$ cat config.mk
export PLATFORM = ihp-sg13g2
export DESIGN_NAME = synapse_weight_array
export DESIGN_NICKNAME = d
export VERILOG_FILES = /design/src/rtl/snn_pkg.sv /design/src/rtl/synapse_partial_sum.sv /design/src/rtl/synapse_weight_array.sv
export SDC_FILE = /design/constraint.sdc
export NUM_CORES = 1
export LEC_CHECK = 0
export ABC_AREA = 1
export BUFFER_PORTS_ARGS = -buffer_cell sg13g2_buf_4
export CAP_MARGIN = 20
export CORE_ASPECT_RATIO = 2
export CORE_MARGIN = 25
export CORE_UTILIZATION = 25
export CTS_CLUSTER_DIAMETER = 30
export DETAILED_ROUTE_END_ITERATION = 6
export SETUP_SLACK_MARGIN = 0.2
export SLEW_MARGIN = 20
export SYNTH_ARGS = -nofsm -noshare
export SYNTH_HDL_FRONTEND = slang
export SYNTH_SLANG_ARGS = --single-unit
$ cat constraint.sdc
create_clock -name clk -period 5.3 [get_ports clk]
set_clock_uncertainty 0.1 [all_clocks]
set_input_delay 1.06 -clock clk [delete_from_list [all_inputs] [get_ports clk]]
set_output_delay 1.06 -clock clk [all_outputs]
set_load 0.01 [all_outputs]
$ cat src/rtl/snn_pkg.sv
// Shared definitions for the spiking-neuron slice: default datapath widths,
// weight/current types and the firing threshold used by the downstream neuron.
package snn_pkg;

   localparam int unsigned SNN_WEIGHT_W = 8;
   localparam int unsigned SNN_OUT_W    = 8;

   typedef logic [SNN_WEIGHT_W-1:0] weight_t;
   typedef logic [SNN_OUT_W-1:0]    current_t;

   localparam current_t THRESHOLD = current_t'(100);

endpackage

$ cat src/rtl/synapse_partial_sum.sv
// Combinational masked sum of N packed weights; the sum width grows by
// $clog2(N) bits, so it cannot overflow.
module synapse_partial_sum #(
   parameter int unsigned N        = 4,
   parameter int unsigned WEIGHT_W = 8
) (
   input  logic [N-1:0]                      mask_i,
   input  logic [N*WEIGHT_W-1:0]             weights_i,
   output logic [WEIGHT_W+$clog2(N)-1:0]     sum_o
);

   localparam int unsigned SUM_W = WEIGHT_W + $clog2(N);

   logic [SUM_W-1:0] acc;

   always_comb begin
      acc = '0;
      for (int unsigned i = 0; i < N; i++) begin
         if (mask_i[i]) begin
            acc = acc + SUM_W'(weights_i[i*WEIGHT_W +: WEIGHT_W]);
         end
      end
   end

   assign sum_o = acc;

endmodule

$ cat src/rtl/synapse_weight_array.sv
// Spike-to-current synapse array: per-synapse runtime-writable weights, two-stage
// pipelined weighted sum saturated to OUT_W bits. Define SYN_EDGE_DETECT_EN to make
// each spike line count only on its rising edge instead of its level.
module synapse_weight_array
   import snn_pkg::*;
#(
   parameter int unsigned         NUM_IN      = 8,
   parameter int unsigned         WEIGHT_W    = SNN_WEIGHT_W,
   parameter int unsigned         OUT_W       = SNN_OUT_W,
   parameter logic [WEIGHT_W-1:0] WEIGHT_INIT = WEIGHT_W'(16)
) (
   input  logic                      clk,
   input  logic                      rst_n,
   input  logic [NUM_IN-1:0]         spike_in,
   input  logic                      cfg_we,
   input  logic [$clog2(NUM_IN)-1:0] cfg_addr,
   input  logic [WEIGHT_W-1:0]       cfg_wdata,
   output logic [OUT_W-1:0]          syn_current,
   output logic                      syn_active,
   output logic                      syn_sat
);

   localparam int unsigned AW   = $clog2(NUM_IN);
   localparam int unsigned HALF = NUM_IN / 2;
   localparam int unsigned HW   = WEIGHT_W + $clog2(HALF);
   localparam int unsigned PW   = WEIGHT_W + AW;
   localparam int unsigned FW   = PW + 1;
   localparam int unsigned CW   = (FW > OUT_W) ? FW : OUT_W;

   logic [WEIGHT_W-1:0]      w_q [NUM_IN];
   logic [HALF*WEIGHT_W-1:0] w_lo;
   logic [HALF*WEIGHT_W-1:0] w_hi;
   logic [NUM_IN-1:0]        spike_eff;
   logic [HW-1:0]            sum_lo;
   logic [HW-1:0]            sum_hi;

   logic [PW-1:0]    lo_d, lo_q, hi_d, hi_q;
   logic             any_d, any_q;
   logic [FW-1:0]    full;
   logic             clip;
   logic [OUT_W-1:0] cur_d, cur_q;
   logic             sat_d, sat_q;
   logic             act_q;

   // Stage 1 reads w_q before the write lands, so a same-cycle write uses the old weight.
   always_ff @(posedge clk or negedge rst_n) begin
      if (!rst_n) begin
         for (int unsigned i = 0; i < NUM_IN; i++) begin
            w_q[i] <= WEIGHT_INIT;
         end
      end else if (cfg_we) begin
         w_q[cfg_addr] <= cfg_wdata;
      end
   end

   always_comb begin
      w_lo = '0;
      w_hi = '0;
      for (int unsigned i = 0; i < HALF; i++) begin
         w_lo[i*WEIGHT_W +: WEIGHT_W] = w_q[i];
         w_hi[i*WEIGHT_W +: WEIGHT_W] = w_q[i+HALF];
      end
   end

`ifdef SYN_EDGE_DETECT_EN
   logic [NUM_IN-1:0] spike_prev_q;

   always_ff @(posedge clk or negedge rst_n) begin
      if (!rst_n) begin
         spike_prev_q <= '0;
      end else begin
         spike_prev_q <= spike_in;
      end
   end

   assign spike_eff = spike_in & ~spike_prev_q;
`else
   assign spike_eff = spike_in;
`endif

   synapse_partial_sum #(.N(HALF), .WEIGHT_W(WEIGHT_W)) u_sum_lo (
      .mask_i    (spike_eff[HALF-1:0]),
      .weights_i (w_lo),
      .sum_o     (sum_lo)
   );

   synapse_partial_sum #(.N(HALF), .WEIGHT_W(WEIGHT_W)) u_sum_hi (
      .mask_i    (spike_eff[NUM_IN-1:HALF]),
      .weights_i (w_hi),
      .sum_o     (sum_hi)
   );

   always_comb begin
      lo_d  = PW'(sum_lo);
      hi_d  = PW'(sum_hi);
      any_d = |spike_eff;
   end

   always_comb begin
      full  = {1'b0, lo_q} + {1'b0, hi_q};
      clip  = CW'(full) > CW'({OUT_W{1'b1}});
      cur_d = clip ? '1 : OUT_W'(full);
      sat_d = clip;
   end

   always_ff @(posedge clk or negedge rst_n) begin
      if (!rst_n) begin
         lo_q  <= '0;
         hi_q  <= '0;
         any_q <= 1'b0;
         cur_q <= '0;
         sat_q <= 1'b0;
         act_q <= 1'b0;
      end else begin
         lo_q  <= lo_d;
         hi_q  <= hi_d;
         any_q <= any_d;
         cur_q <= cur_d;
         sat_q <= sat_d;
         act_q <= any_q;
      end
   end

   assign syn_current = cur_q;
   assign syn_active  = act_q;
   assign syn_sat     = sat_q;

endmodule
$ cat ihp-sg13g2_excerpts/config.mk
# From ihp-sg13g2/config.mk (excerpt)
# A value set with ?= is a default, which the design's own settings replace.
export DONT_USE_CELLS += \
sg13g2_lgcp_1 \
sg13g2_sighold \
sg13g2_slgcp_1 \
sg13g2_dfrbp_2
export CORE_MARGIN ?= 17.5
export PLACE_DENSITY ?= 0.65
export MIN_ROUTING_LAYER    ?= Metal2
export MAX_ROUTING_LAYER    ?= Metal5
$ cat ihp-sg13g2_excerpts/tech.lef
# From ihp-sg13g2/lef/sg13g2_tech.lef (excerpt)
LAYER Metal1
  TYPE ROUTING ;
  DIRECTION HORIZONTAL ;
  PITCH 0.42 ;
  WIDTH 0.16 ;
END Metal1
LAYER Metal2
  TYPE ROUTING ;
  DIRECTION VERTICAL ;
  PITCH 0.48 ;
  WIDTH 0.20 ;
END Metal2
LAYER Metal3
  TYPE ROUTING ;
  DIRECTION HORIZONTAL ;
  PITCH 0.42 ;
  WIDTH 0.20 ;
END Metal3
LAYER Metal4
  TYPE ROUTING ;
  DIRECTION VERTICAL ;
  PITCH 0.48 ;
  WIDTH 0.20 ;
END Metal4
LAYER Metal5
  TYPE ROUTING ;
  DIRECTION HORIZONTAL ;
  PITCH 0.42 ;
  WIDTH 0.20 ;
END Metal5
# From ihp-sg13g2/lef/sg13g2_stdcell.lef (excerpt)
SITE CoreSite
  CLASS CORE ;
  SIZE 0.48 BY 3.78 ;
END CoreSite
$ cat ihp-sg13g2_excerpts/setRC.tcl
# From ihp-sg13g2/setRC.tcl (excerpt)
# kohm/um and pF/um, for estimates until the routed wires are extracted.
set_layer_rc -layer Metal2 -resistance 2.53519E-03 -capacitance 1.69121E-04
set_layer_rc -layer Metal3 -resistance 1.54329E-03 -capacitance 1.82832E-04
set_layer_rc -layer Metal4 -resistance 6.31424E-04 -capacitance 1.66454E-04
set_layer_rc -layer Metal5 -resistance 6.84051E-04 -capacitance 8.57431E-05
set_wire_rc -signal -resistance 2.07259E-03 -capacitance 1.73072E-04
set_wire_rc -clock -resistance 2.48603E-03 -capacitance 1.44812E-04
$ cat ihp-sg13g2_excerpts/cells.lib
/* Parts of the Liberty data used for synthesis and timing (excerpt, values as in the source).
   Cells: for some kinds of gate, the type with the most total area after synthesis (run 1). It also
   covers part of the worst setup path after synthesis (run 1). Some of that path's arcs have their
   delay table, with only the index points near the path's slews and loads. Other cells, attributes
   and tables are omitted. */
/* ihp-sg13g2/lib/sg13g2_stdcell_typ_1p20V_25C.lib */
library (sg13g2_stdcell_typ_1p20V_25C) {
  delay_model : table_lookup;
  capacitive_load_unit (1,pf);
  leakage_power_unit : "1pW";
  time_unit : "1ns";
  voltage_unit : "1V";
  input_threshold_pct_fall : 50;
  input_threshold_pct_rise : 50;
  nom_temperature : 25;
  nom_voltage : 1.2;
  output_threshold_pct_fall : 50;
  output_threshold_pct_rise : 50;
  slew_lower_threshold_pct_fall : 20;
  slew_lower_threshold_pct_rise : 20;
  slew_upper_threshold_pct_fall : 80;
  slew_upper_threshold_pct_rise : 80;
  operating_conditions (sg13g2_stdcell_typ_1p20V_25C) {
    process : 1;
    temperature : 25;
    voltage : 1.2;
  }
  lu_table_template (TIMING_DELAY_7x7ds1) {
    variable_1 : input_net_transition;
    variable_2 : total_output_net_capacitance;
  }
  cell (sg13g2_a21oi_1) {
    area : 9.072;
    pin (Y) {
      direction : "output";
      function : "!((A1*A2)+B1)";
      timing () {
        related_pin : "A1";
        timing_sense : negative_unate;
        timing_type : combinational;
        cell_fall (TIMING_DELAY_7x7ds1) {
          index_1 ("0.0186, 0.0966");
          index_2 ("0.001, 0.0234");
          values ( \
            "0.0394872, 0.134277", \
            "0.0686326, 0.176287" \
          );
        }
      }
    }
    pin (A1) {
      direction : "input";
      capacitance : 0.00301392;
    }
    pin (A2) {
      direction : "input";
      capacitance : 0.00304949;
    }
    pin (B1) {
      direction : "input";
      capacitance : 0.00287829;
    }
  }
  cell (sg13g2_buf_8) {
    area : 23.5872;
    pin (X) {
      direction : "output";
      function : "A";
      timing () {
        related_pin : "A";
        timing_sense : positive_unate;
        timing_type : combinational;
        cell_rise (TIMING_DELAY_7x7ds1) {
          index_1 ("0.0186, 0.0966");
          index_2 ("0.001, 0.1872, 0.312");
          values ( \
            "0.0558704, 0.128711, 0.172578", \
            "0.0936785, 0.167695, 0.211413" \
          );
        }
      }
    }
    pin (A) {
      direction : "input";
      capacitance : 0.00856578;
    }
  }
  cell (sg13g2_dfrbpq_1) {
    area : 48.9888;
    cell_leakage_power : 510.516;
    pin (Q) {
      direction : "output";
      function : "IQ";
    }
    pin (CLK) {
      direction : "input";
      capacitance : 0.00276968;
    }
    pin (D) {
      direction : "input";
      capacitance : 0.00141962;
    }
    pin (RESET_B) {
      direction : "input";
      capacitance : 0.00508666;
    }
    ff (IQ,IQN) {
      clear : "RESET_B'";
      clocked_on : "CLK";
      next_state : "D";
    }
  }
  cell (sg13g2_inv_1) {
    area : 5.4432;
    cell_leakage_power : 63.0032;
    pin (Y) {
      direction : "output";
      function : "!(A)";
    }
    pin (A) {
      direction : "input";
      capacitance : 0.00286745;
    }
  }
  cell (sg13g2_nand2_1) {
    area : 7.2576;
    cell_leakage_power : 81.2456;
    pin (Y) {
      direction : "output";
      function : "!(A*B)";
    }
    pin (A) {
      direction : "input";
      capacitance : 0.00288593;
    }
    pin (B) {
      direction : "input";
      capacitance : 0.00297812;
    }
  }
  cell (sg13g2_nand3_1) {
    area : 9.072;
    pin (Y) {
      direction : "output";
      function : "!(A*B*C)";
      timing () {
        related_pin : "A";
        timing_sense : negative_unate;
        timing_type : combinational;
        cell_rise (TIMING_DELAY_7x7ds1) {
          index_1 ("0.0186, 0.0966");
          index_2 ("0.001, 0.0234");
          values ( \
            "0.0256186, 0.0893872", \
            "0.0492942, 0.132368" \
          );
        }
      }
    }
    pin (A) {
      direction : "input";
      capacitance : 0.00287977;
    }
    pin (B) {
      direction : "input";
      capacitance : 0.00300949;
    }
    pin (C) {
      direction : "input";
      capacitance : 0.00297917;
    }
  }
  cell (sg13g2_o21ai_1) {
    area : 9.072;
    cell_leakage_power : 126.64;
    pin (Y) {
      direction : "output";
      function : "!((A1+A2)*B1)";
      timing () {
        related_pin : "A2";
        timing_sense : negative_unate;
        timing_type : combinational;
        cell_rise (TIMING_DELAY_7x7ds1) {
          index_1 ("0.0186, 0.0966, 0.174");
          index_2 ("0.001, 0.0234");
          values ( \
            "0.0584838, 0.216364", \
            "0.0878974, 0.251992", \
            "0.108542, 0.286795" \
          );
        }
      }
    }
    pin (A1) {
      direction : "input";
      capacitance : 0.00337155;
    }
    pin (A2) {
      direction : "input";
      capacitance : 0.0033406;
    }
    pin (B1) {
      direction : "input";
      capacitance : 0.00320963;
    }
  }
  cell (sg13g2_xnor2_1) {
    area : 14.5152;
    cell_leakage_power : 194.767;
    pin (Y) {
      direction : "output";
      function : "!(A^B)";
    }
    pin (A) {
      direction : "input";
      capacitance : 0.00562179;
    }
    pin (B) {
      direction : "input";
      capacitance : 0.00508831;
    }
  }
}
# == Word-level counts from Yosys, hierarchy flattened ==
# Cells that the tools add are included.
# word_totals
wordCells,39
out_inout_bits,10
ff_bits,95
inputBits,22
# op_classes
addsub,7
muxes,12
n_lt_le_gt_ge,3
n_reduce_logical,2
bitwise,1
# ops
operator,n
$bwmux W64,1
$mux W10,6
$add A10 B8 Y10,4
$mux W8,4
$demux W8 S3,1
$add A8 B8 Y9,2
$add A10 B10 Y11,1
$gt A11 B8 Y1 const B,1
$reduce_or A8 Y1,1
$ge A4 B4 Y1 const B,1
$lt A4 B1 Y1 const B,1
$not A3 Y4,1
$logic_and A1 B1 Y1,1

# == Depth between registers and ports, before layout ==
# Gate-level depths: netlist (run 1).
# depth
depth_word,7
ltp_mapped,30
mapped_depth_nobuf,29

# == Modules after synthesis ==
# A second synthesis (run 1) with hierarchy kept.
# hier_totals
hier_cells,922
area_unflattened_um2,11717.4
# modules_own_cells
mod,area_each_um2,n_inst,seq_area_each_um2,cells_each
synapse_weight_array,6597.2,1,4653.9,330
synapse_partial_sum,2560.1,2,0.0,296

# == Least setup slack after synthesis (run 1) ==
# No wires, ideal clock.
# synth_path
kind,input -> register
start,input port spike_in[4]
end,register hi_q[8]
path_stages,27
required_ns,5.082
arrival_time_ns,2.664
setup_slack_ns,2.418
cell_sequence,buf_8 buf_8 a21oi_1 o21ai_1 nand2_2 nand2_1 nand2_2 nand2_2 nand2_2 nand2_1 nand2_2 nand3_1 nand2_2 xnor2_1 nand2_2 nand3_1 nand2_2 nand2_1 nand2_1 nand2_2 nand2_2 nand2_2 nand2_2 nand2_2 nand2_2 nand3_1 nand2_2
# synth_between
elab_chain_cells,7
# synth_lines
item,line,source
start: declaration,synapse_weight_array.sv:14,"input logic [NUM_IN-1:0] spike_in,"
$mux W8 (*),synapse_partial_sum.sv:19,if (mask_i[i]) begin
$add A8 B8 Y9,synapse_partial_sum.sv:20,acc = acc + SUM_W'(weights_i[i*WEIGHT_W +: WEIGHT_W]);
$mux W10 (*),synapse_partial_sum.sv:19,
$add A10 B8 Y10,synapse_partial_sum.sv:20,
$mux W10 (*),synapse_partial_sum.sv:19,
$add A10 B8 Y10,synapse_partial_sum.sv:20,
$mux W10 (*),synapse_partial_sum.sv:19,
via sum_hi[8],synapse_weight_array.sv:35,logic [HW-1:0] sum_hi;
end signal: assignment,synapse_weight_array.sv:116,hi_q <= hi_d;
end: declaration,synapse_weight_array.sv:37,"logic [PW-1:0] lo_d, lo_q, hi_d, hi_q;"
# Mark *: on every way through the listed nets, which the timed path passes. The rest lies on a longest branch.
# A chain may end at the register's enable or synchronous reset.

# == Worst setup path after layout (run 1) ==
# layout_path
start,input port spike_in[0]
end,register lo_q[8]
# layout_between
elab_chain_cells,7
# layout_lines
item,line,source
$mux W8 (*),synapse_partial_sum.sv:19,
$add A8 B8 Y9,synapse_partial_sum.sv:20,
$mux W10 (*),synapse_partial_sum.sv:19,
$add A10 B8 Y10,synapse_partial_sum.sv:20,
$mux W10 (*),synapse_partial_sum.sv:19,
$add A10 B8 Y10,synapse_partial_sum.sv:20,
$mux W10 (*),synapse_partial_sum.sv:19,
via sum_lo[8],synapse_weight_array.sv:34,logic [HW-1:0] sum_lo;
end signal: assignment,synapse_weight_array.sv:115,lo_q <= lo_d;
end: declaration,synapse_weight_array.sv:37,
# Marked as above.

# == Cells and area after synthesis (run 1), for the excerpt's cell types ==
# synth_cells_by_type
cell,n,area_um2
dfrbpq_1,95,4653.9
nand2_1,217,1574.9
nand3_1,115,1043.3
o21ai_1,82,743.9
xnor2_1,34,493.5
inv_1,82,446.3
a21oi_1,37,335.7
buf_8,6,141.5
types not in the excerpt (20),209,2112.0
total,877,11545.0

# == Slew, load and delay along the worst setup path after synthesis (run 1) ==
# No wires, ideal clock.
# synth_launch
kind,input -> register
port_arrival_ns,1.0600
# synth_path_arcs
cell,pins,edges,input_transition_ns,fanout,output_load_pF,arc_delay_ns
buf_8,A->X,rise->rise,0.0000,6,0.0261,0.0566
buf_8,A->X,rise->rise,0.0256,10,0.0326,0.0716
a21oi_1,A1->Y,rise->fall,0.0299,1,0.0032,0.0530
o21ai_1,A2->Y,fall->rise,0.0448,1,0.0057,0.1018
nand2_2,A->Y,rise->fall,0.0961,3,0.0085,0.0685
nand2_1,A->Y,fall->rise,0.0511,1,0.0057,0.0468
nand2_2,A->Y,rise->fall,0.0505,4,0.0140,0.0673
nand2_2,A->Y,fall->rise,0.0614,1,0.0057,0.0387
nand2_2,A->Y,rise->fall,0.0333,4,0.0114,0.0554
nand2_1,A->Y,fall->rise,0.0552,1,0.0057,0.0481
nand2_2,A->Y,rise->fall,0.0442,3,0.0086,0.0524
nand3_1,A->Y,fall->rise,0.0467,1,0.0057,0.0489
[... 3 more ...],--,--,--,--,--,--
nand3_1,B->Y,rise->fall,0.0379,2,0.0083,0.1048
nand2_2,A->Y,fall->rise,0.0950,3,0.0088,0.0540
nand2_1,A->Y,rise->fall,0.0427,1,0.0028,0.0454
nand2_1,A->Y,fall->rise,0.0335,2,0.0116,0.0590
nand2_2,B->Y,rise->fall,0.0660,1,0.0055,0.0586
nand2_2,A->Y,fall->rise,0.0361,2,0.0108,0.0399
nand2_2,A->Y,rise->fall,0.0403,1,0.0055,0.0440
nand2_2,A->Y,fall->rise,0.0330,2,0.0087,0.0357
nand2_2,A->Y,rise->fall,0.0365,2,0.0083,0.0495
nand2_2,A->Y,fall->rise,0.0402,3,0.0115,0.0423
nand3_1,A->Y,rise->fall,0.0415,1,0.0055,0.0793
nand2_2,B->Y,fall->rise,0.0728,1,0.0014,0.0421
# synth_capture
arrival_time_ns,2.6643
required_ns,5.0820
setup_slack_ns,2.4176

==> qor.yml, run 1 <==
clock_tree:
  cts_resized: 0
  worstSkewPairLatency_ns: 0.21
  max-clock-path-buffers: 2
  cts_root_buffer: "buf_16"
  postCtsSetupBuffers: 0
  path_clk_slew_ns: 0.03
  numCtsBuffers: 17
  cts_tree: "built"
  clock-sinks: 95
  htree_levels: 4
  holdBufCountCts: 0
placement:
  place_congestion: 0.488
  dp_hpwl_um: 16700
  placed_area_um2: 12000
  place_inst: 923
  port_buffers: 31
  pre_cts_slack_ns: 1.99
pwr:
  p_leak_nw: 2130
  p_sw_mw: 0.708
  p_sw_share_pct: 26.7
  power_mw: 2.65
  p_clk_share_pct: 25.6
  p_comb_share_pct: 26.6
  peakVddDrop_mv: 3.49
  p_int_mw: 1.94
  powerDensity_nw_per_um2: 208
  power_frac_seq_pct: 47.8
synth:
  synth_cells: 877
  netlist_area_um2: 11500
  ys_types: 28
  syn_nets: 899
  yosysWarnings: 1
  syn_area_per_cell_um2: 13.2
  synth_top_area_cell: "dfrbpq_1"
  ys_top_cells_by_area: "dfrbpq_1 (40%), nand2_1 (14%), nand3_1 (9.0%)"
  synth.top_cell.area_share_pct: 40.3
  synth.yosys.seq_area_share_pct: 40.3
  ys_ff_latch: 95
  synth_ff_type: "dfrbpq_1"
setup_path:
  cp-start-kind: "input pin"
  path_class: "in -> reg"
  r2r_end: "hi_q[8]"
  rrSetupSlack_ns: 3.05
  critPathTopFamily: "simple AND/OR/NAND/NOR gates"
  path_common_cell: "nand2_2"
  cp_data_arrival_time_ns: 3.11
  cp_max_fo: 8
  cp_slowest_stage_delay_ns: 0.17
  end_kind: "flip-flop"
  crit_buf_inv: 3
  ff2ff_path_depth: 25
  worstPathRequired_ns: 5.29
  rr_startpoint: "w_hi[1]"
  cp_slowest_cell: "buf_1"
floorplan:
  num_rows: 80
  die_w_um: 202
  ios: 32
  dieArea_um2: 71500
  fp.coreArea_um2: 45700
  start_util_pct: 25.2
  taps: 0
  die_h_um: 354
layout:
  fin_util_pct: 27.9
  antenna_cells: 0
  drive_gt1_share_pct: 15.5
  fin_cells: 941
  design_area_um2: 12800
  nets: 964
  area.growth.synth_to_final_pct: 10.6
timing:
  rsz0062_at_grt: "false"
  max_slew_margin_pct: 88.3
  fin_crit_ns: 3.11
  tns_ns: 0
  drv_slew: 0
  hold_ws_ns: 0.0905
  layout_setup_ws_ns: 2.19
  worst_pin_slew_ns: 0.295
  timing.final.crit_share_pct: 58.7
  finalSetupViolCount: 0
  drv_fanout: 1
  hold_viol: 0
  fmax_mhz: 321
detailed_routing:
  wire_per_inst_um: 22.0
  dr.pass1.iters: 6
  drt_iter0_markers: 357
  drtAntennaViolNets: 0
  route.vias.total: 5717
  finalWirelength_um: 20700
  post-route-drc-count: 0
  via_per_inst: 6.08
grt:
  grt_pass1_wl_um: 33700
  antenna_found_initial: 0
  first_global_vias: 5687
  grt_overflow: 0
  gr-usage-all-layers_pct: 3.90
  grt_start_max_net_pins: 17
hold_path:
  holdCritStartpoint: "any_q"
  hold_depth: 0
  holdPathEnd: "syn_active"
  hp-class: "reg -> reg"
status:
  outcome: "finished, violations left"
  violations: "max-fanout violations"
flow_run:
  max-cap-violations: 0
==> synth_stat cells, types with 6 or more instances <==
| cell type | number |
|---|---|
| buf_8 | 6 |
| nand2_2 | 82 |
| a21o_1 | 6 |
| o21ai_1 | 82 |
| buf_1 | 18 |
| and2_1 | 7 |
| nand2b_1 | 7 |
| nor2_1 | 37 |
| xnor2_1 | 34 |
| inv_1 | 82 |
| nand3_1 | 115 |
| nand2_1 | 217 |
| xor2_1 | 11 |
| dfrbpq_1 | 95 |
| nor2b_1 | 10 |
| a21oi_1 | 37 |
==> cell families after synthesis <==
family | share of synthesized area, %
flops | 40.3
buf+inv | 6.90
xor+xnor | 5.66
simple gates | 36.5
compound gates | 10.6
==> state kept, by name, summed over array words and instances (netlist names) <==
name and count:
lo_q 10, hi_q 10, w_lo 32, w_hi 32, syn_sat 1, syn_active 1, syn_current 8, any_q 1
==> final cells by class <==
type | count | area, um^2
Clock inverter | 1 | 5.44
Timing Repair Buffer | 76 | 777
Inverter | 84 | 464
Clock buffer | 17 | 771
Multi-Input combinational cell | 668 | 6090
Fill cell | 3095 | 33000
Sequential cell | 95 | 4650
==> cells in the final DEF, fill, tap and decap left out, types with 6 or more instances in the layout <==
cell	instances
nand2b_1	7
o21ai_1	82
nor2_1	37
nand2_1	217
nor2b_1	10
xor2_1	11
a21o_1	6
buf_1	45
a21oi_1	37
nand3_1	115
inv_1	83
and2_1	7
buf_4	31
dfrbpq_1	95
buf_16	17
nand2_2	82
xnor2_1	34
==> routing by layer <==
metal	global-route usage (%)	vias up	routed length [um]
Metal1	-	3026	-
Metal3	6.61	88	9760
Metal4	0	0	757
Metal5	0	-	0
Metal2	9.23	2603	10200
==> worst max path at each step <==
stage / startpoint / endpoint / cells past startpoint
floorplan: spike_in[4] / hi_q[8] / 27
global placement: spike_in[0] / lo_q[8] / 29
detailed placement: spike_in[0] / lo_q[8] / 29
CTS: spike_in[0] / lo_q[8] / 28
global route: spike_in[0] / lo_q[8] / 28
finish: spike_in[0] / lo_q[8] / 28
==> power by group through the flow <==
stage / Combinational (mW) / Sequential (mW) / Clock [mW]
CTS: 0.707 / 1.27 / 0.689
global route: 0.795 / 1.28 / 0.716
detailed placement: 0.702 / 1.27 / 0
finish: 0.706 / 1.27 / 0.679
global placement: 0.684 / 1.27 / 0
floorplan: 0.559 / 1.25 / 0
==> worst register-to-register path, delay by kind of cell, from the launching register on <==
family          cells  stage delay [ns]
simple gates       23             1.58
flops               1             0.22
xor+xnor            1             0.14
compound gates      1             0.09
Power figures use the tool's default switching activity.
==> run 2, diff against run 1 <==
==> constraint.sdc (replaced) <==
create_clock -name clk -period 2.57 [get_ports clk]
set_clock_uncertainty 0.1 [all_clocks]
set_input_delay 0.514 -clock clk [delete_from_list [all_inputs] [get_ports clk]]
set_output_delay 0.514 -clock clk [all_outputs]
set_load 0.01 [all_outputs]
==> qor.yml, run 2 (synthesis gave the netlist of run 1 again) <==
status:
  outcome: "finished, violations left"
  violations: "max-fanout violations"
clock_tree:
  htree_levels: 4
  max-clock-path-buffers: 2
  cts_tree: "built"
  clock-sinks: 95
  path_clk_slew_ns: 0.03
  holdBufCountCts: 0
  worstSkewPairLatency_ns: 0.22
  cts_root_buffer: "buf_16"
  numCtsBuffers: 17
grt:
  antenna_found_initial: 0
  gr-usage-all-layers_pct: 3.99
  grt_overflow: 0
  grt_pass1_wl_um: 34300
  first_global_vias: 5836
  grt_start_max_net_pins: 17
detailed_routing:
  wire_per_inst_um: 22.1
  post-route-drc-count: 0
  drt_iter0_markers: 324
  via_per_inst: 5.90
  drtAntennaViolNets: 0
  route.vias.total: 5852
  finalWirelength_um: 21900
  dr.pass1.iters: 4
timing:
  drv_slew: 0
  fmax_mhz: 422
  hold_viol: 0
  layout_setup_ws_ns: 0.198
  hold_ws_ns: 0.0983
  finalSetupViolCount: 0
  max_slew_margin_pct: 80.9
  tns_ns: 0
  drv_fanout: 1
  timing.final.crit_share_pct: 92.3
  worst_pin_slew_ns: 0.478
  rsz0062_at_grt: "true"
  fin_crit_ns: 2.37
layout:
  drive_gt1_share_pct: 18.8
  area.growth.synth_to_final_pct: 15.9
  final_cell_mix: "nand2_1 (192), nand3_1 (115), nand2_2 (107)"
  nets: 1015
  antenna_cells: 0
  design_area_um2: 13400
  final_common_cell: "nand2_1"
floorplan:
  dieArea_um2: 71500
  fp.coreArea_um2: 45700
  die_h_um: 354
  ios: 32
  taps: 0
  start_util_pct: 25.2
  num_rows: 80
  die_w_um: 202
placement:
  port_buffers: 31
  pre_cts_slack_ns: -0.0492
  place_congestion: 0.487
  placed_area_um2: 12200
  dp_hpwl_um: 16900
setup_path:
  cp-start-kind: "input pin"
  cp_data_arrival_time_ns: 2.37
  worstPathRequired_ns: 2.57
  path_class: "in -> reg"
  cp_max_fo: 8
  end_kind: "flip-flop"
pwr:
  peakVddDrop_mv: 6.88
  powerDensity_nw_per_um2: 419
  p_leak_nw: 2100
hold_path:
  hp-class: "reg -> reg"
flow_run:
  max-cap-violations: 0
==> run 2: through the flow <==
stage | instances | util [%] | power (mW)
4_1_cts | 968 | 28.4 | 5.55
3_3_place_gp | 949 | 26.7 | 4.07
5_1_grt | 992 | 29.3 | 5.89
3_5_place_dp | 949 | 26.7 | 4.12
6_report | 992 | 29.3 | 5.61
2_1_floorplan | 877 | - | 3.73
==> run 2: area by class of cell <==
| cell class | count | area [um^2] |
|---|---|---|
| Clock inverter | 1 | 5.44 |
| Inverter | 84 | 466 |
| Sequential cell | 95 | 4650 |
| Clock buffer | 17 | 771 |
| Timing Repair Buffer | 127 | 1260 |
| Multi-Input combinational cell | 668 | 6220 |
| Fill cell | 3100 | 32300 |
==> run 2: timing repair <==
item                                    in CTS  in global routing
pin swaps                                    4                 29
endpoints found under the setup margin       1                  9
setup buffers                                1                 24
gates resized for setup                      3                 40
==> run 2: path summary, 6_finish.rpt <==
path,from,end,slack (ns),cells after the start
min in group asynchronous,rst_n,w_lo[4],0.41,1
max in group asynchronous,rst_n,w_hi[28],1.31,3
max,spike_in[4],hi_q[8],0.20,28
min reg2reg,any_q,syn_active,0.1,0
min,any_q,syn_active,0.1,0
max reg2reg,w_hi[1],hi_q[8],0.28,27
==> run 2: worst max-delay path: stages <==
cell	delay (ns)
buf_16	0.06
nand3_1	0.08
buf_2	0.11
o21ai_1	0.05
nand2_2	0.08
nand2_1	0.05
nand2_2	0.08
nand2_2	0.04
nand2_2	0.07
nand2_1	0.07
nand2_2	0.06
nand2_1	0.05
nand2_2	0.07
nand2_1	0.06
nand2_2	0.07
nand3_1	0.08
nand2_1	0.07
nand2_1	0.05
nand3_1	0.13
nand2_2	0.08
nand2_2	0.06
nand2_2	0.04
nand2_2	0.05
nand2_2	0.04
nand2_2	0.06
nand2_2	0.05
nand3_1	0.10
nand2_2	0.04
==> run 2: per-layer routing <==
layer	part of all wire, %	GRT usage (%)	routed length, um
Metal5	0	0	0
Metal2	51	9.24	11200
Metal4	3.4	0.0848	739
Metal3	45	6.87	9910
==> run 2: power breakdown <==
group          internal (mW)  switching, mW
clock network          0.955          0.452
registers               2.44          0.156
logic                  0.681          0.915
==> run 3, diff against run 2 <==
--- a/config.mk
+++ b/config.mk
@@ -5,7 +5,7 @@
 export SDC_FILE = /design/constraint.sdc
 export NUM_CORES = 1
 export LEC_CHECK = 0
-export ABC_AREA = 1
+export ABC_AREA = 0
 export BUFFER_PORTS_ARGS = -buffer_cell sg13g2_buf_4
 export CAP_MARGIN = 20
 export CORE_ASPECT_RATIO = 2
==> qor.yml, run 3 <==
synth:
  ys_ff_latch: 95
  synth.yosys.seq_area_share_pct: 36.0
  netlist_area_um2: 12900
  synth_ff_type: "dfrbpq_1"
  synth_common_cells: "dfrbpq_1 (95), nand2_1 (95), nor2_1 (75), o21ai_1 (68), mux2_1 (58)"
  syn_nets: 908
  synth.top_cell.area_share_pct: 36.0
  syn_area_per_cell_um2: 14.6
  ys_top_cells_by_area: "dfrbpq_1 (36%), mux2_1 (8.1%), nand2_1 (5.3%)"
  synth_cells: 886
  synth_top_area_cell: "dfrbpq_1"
  ys_types: 37
  yosysWarnings: 1
floorplan:
  dieArea_um2: 78400
  start_util_pct: 25.4
  fp.coreArea_um2: 50900
  num_rows: 84
  taps: 0
  ios: 32
  die_w_um: 211
  die_h_um: 372
layout:
  final_common_cell: "buf_1"
  design_area_um2: 15500
  final_cell_mix: "buf_1 (231), nand2_1 (94), dfrbpq_1 (85)"
  fin_cells: 1123
  antenna_cells: 0
  drive_gt1_share_pct: 11.2
  nets: 1146
  area.growth.synth_to_final_pct: 19.6
  fill_cells: 3469
hold_path:
  hold_depth: 0
  holdCritStartpoint: "any_q"
  hp-class: "reg -> reg"
  holdPathEnd: "syn_active"
status:
  violations: "max-fanout violations, negative setup slack"
  outcome: "finished, violations left"
timing:
  timing.final.crit_share_pct: 110
  drv_fanout: 1
  finalSetupViolCount: 12
  tns_ns: -1.71
  fin_crit_ns: 2.82
  rsz0062_at_grt: "true"
  drv_slew: 0
  layout_setup_ws_ns: -0.245
  fmax_mhz: 355
  hold_viol: 0
  worst_pin_slew_ns: 0.417
  max_slew_margin_pct: 83.4
grt:
  grt.metal2_usage_pct: 14.7
  use_metal4_pct: 0.283
  grt_util_metal3_pct: 5.10
  antenna_found_initial: 0
  first_global_vias: 6300
  grt_pass1_wl_um: 42600
  grt_start_max_net_pins: 17
  top_usage_layer: "Metal2"
  grt_overflow: 0
  gr-usage-all-layers_pct: 4.73
pwr:
  power_mw: 6.90
  peakVddDrop_mv: 9.16
  p_leak_nw: 2280
  powerDensity_nw_per_um2: 446
clock_tree:
  clock-sinks: 95
  max-clock-path-buffers: 2
  htree_levels: 4
  numCtsBuffers: 17
  worstSkewPairLatency_ns: 0.22
  cts_tree: "built"
  path_clk_slew_ns: 0.02
  cts_root_buffer: "buf_16"
setup_path:
  cp_slowest_stage_delay_ns: 0.21
  cp_slowest_cell: "a221oi_1"
  cp_max_fo: 7
  critPathTopFamily: "buffers and inverters"
  r2r_end: "hi_q[3]"
  cp_data_arrival_time_ns: 2.81
  ff2ff_path_depth: 27
  path_class: "in -> reg"
  cp-start-kind: "input pin"
  worstPathRequired_ns: 2.57
  crit_buf_inv: 20
  rr_startpoint: "w_hi[9]"
  end_kind: "flip-flop"
  path_common_cell: "buf_1"
  rrSetupSlack_ns: -0.20
detailed_routing:
  drtAntennaViolNets: 0
  route.vias.total: 6906
  wl_metal4_um: 1980
  dr_wl_metal3_um: 8510
  metal2_length_um: 17100
  dr.pass1.iters: 4
  via_per_inst: 6.15
  post-route-drc-count: 0
  finalWirelength_um: 27600
  drt_iter0_markers: 425
  wire_per_inst_um: 24.5
placement:
  port_buffers: 31
  place_congestion: 0.468
  place_inst: 1047
  dp_hpwl_um: 21800
  pre_cts_slack_ns: -0.350
  placed_area_um2: 14100
flow_run:
  max-cap-violations: 0
## run 3: cell type report
class                   count  area, um^2  share of cell area (%)
clock inverters             1        5.44                  0.0352
flip-flops and latches     95        4670                    30.2
clock buffers              17         771                    4.98
inverters                  36         201                    1.30
repair buffers            304        2630                    17.0
multi-input cells         670        7200                    46.5
## run 3: what timing repair did
action	4_1_cts	5_1_grt
setup buffers	40	18
resized for setup	24	18
setup endpoints to repair	10	13
pin swaps	31	31
hold buffers	0	0
## run 3: cells by family after synthesis
logic type	count (synthesis)	synth area share, %
compound gates	177	14.3
xor+xnor	64	7.18
simple gates	371	25.6
mux	58	8.13
buf+inv	121	8.79
flops	95	36.0
## run 3: where the power goes
part | total, mW | switching [mW] | internal [mW]
logic | 2.70 | 1.32 | 1.38
clock network | 1.42 | 0.463 | 0.955
registers | 2.78 | 0.231 | 2.55
## run 3: per-layer routing
layer / up-vias / share of wire (%)
Metal1: 3589 / -
Metal2: 3055 / 62
Metal3: 262 / 31
Metal4: 0 / 7.2
Metal5: - / 0
## run 3: through the flow
step                hold WS (ns)  util [%]
floorplan                 0.0836         -
finish                    0.0924      30.4
detailed placement        0.0870      27.7
CTS                       0.0938      30.0
global placement          0.0868      27.7
global route              0.0991      30.4
## run 3: worst max-delay path by stage
stage	start	to	slack, ns	depth (start not counted)
global placement	spike_in[4]	hi_q[9]	-0.30	18
detailed placement	spike_in[0]	lo_q[7]	-0.35	19
global route	w_hi[8]	hi_q[3]	-0.39	24
CTS	w_lo[9]	lo_q[7]	-0.09	16
floorplan	spike_in[1]	lo_q[8]	-0.30	18
finish	spike_in[4]	hi_q[3]	-0.25	28
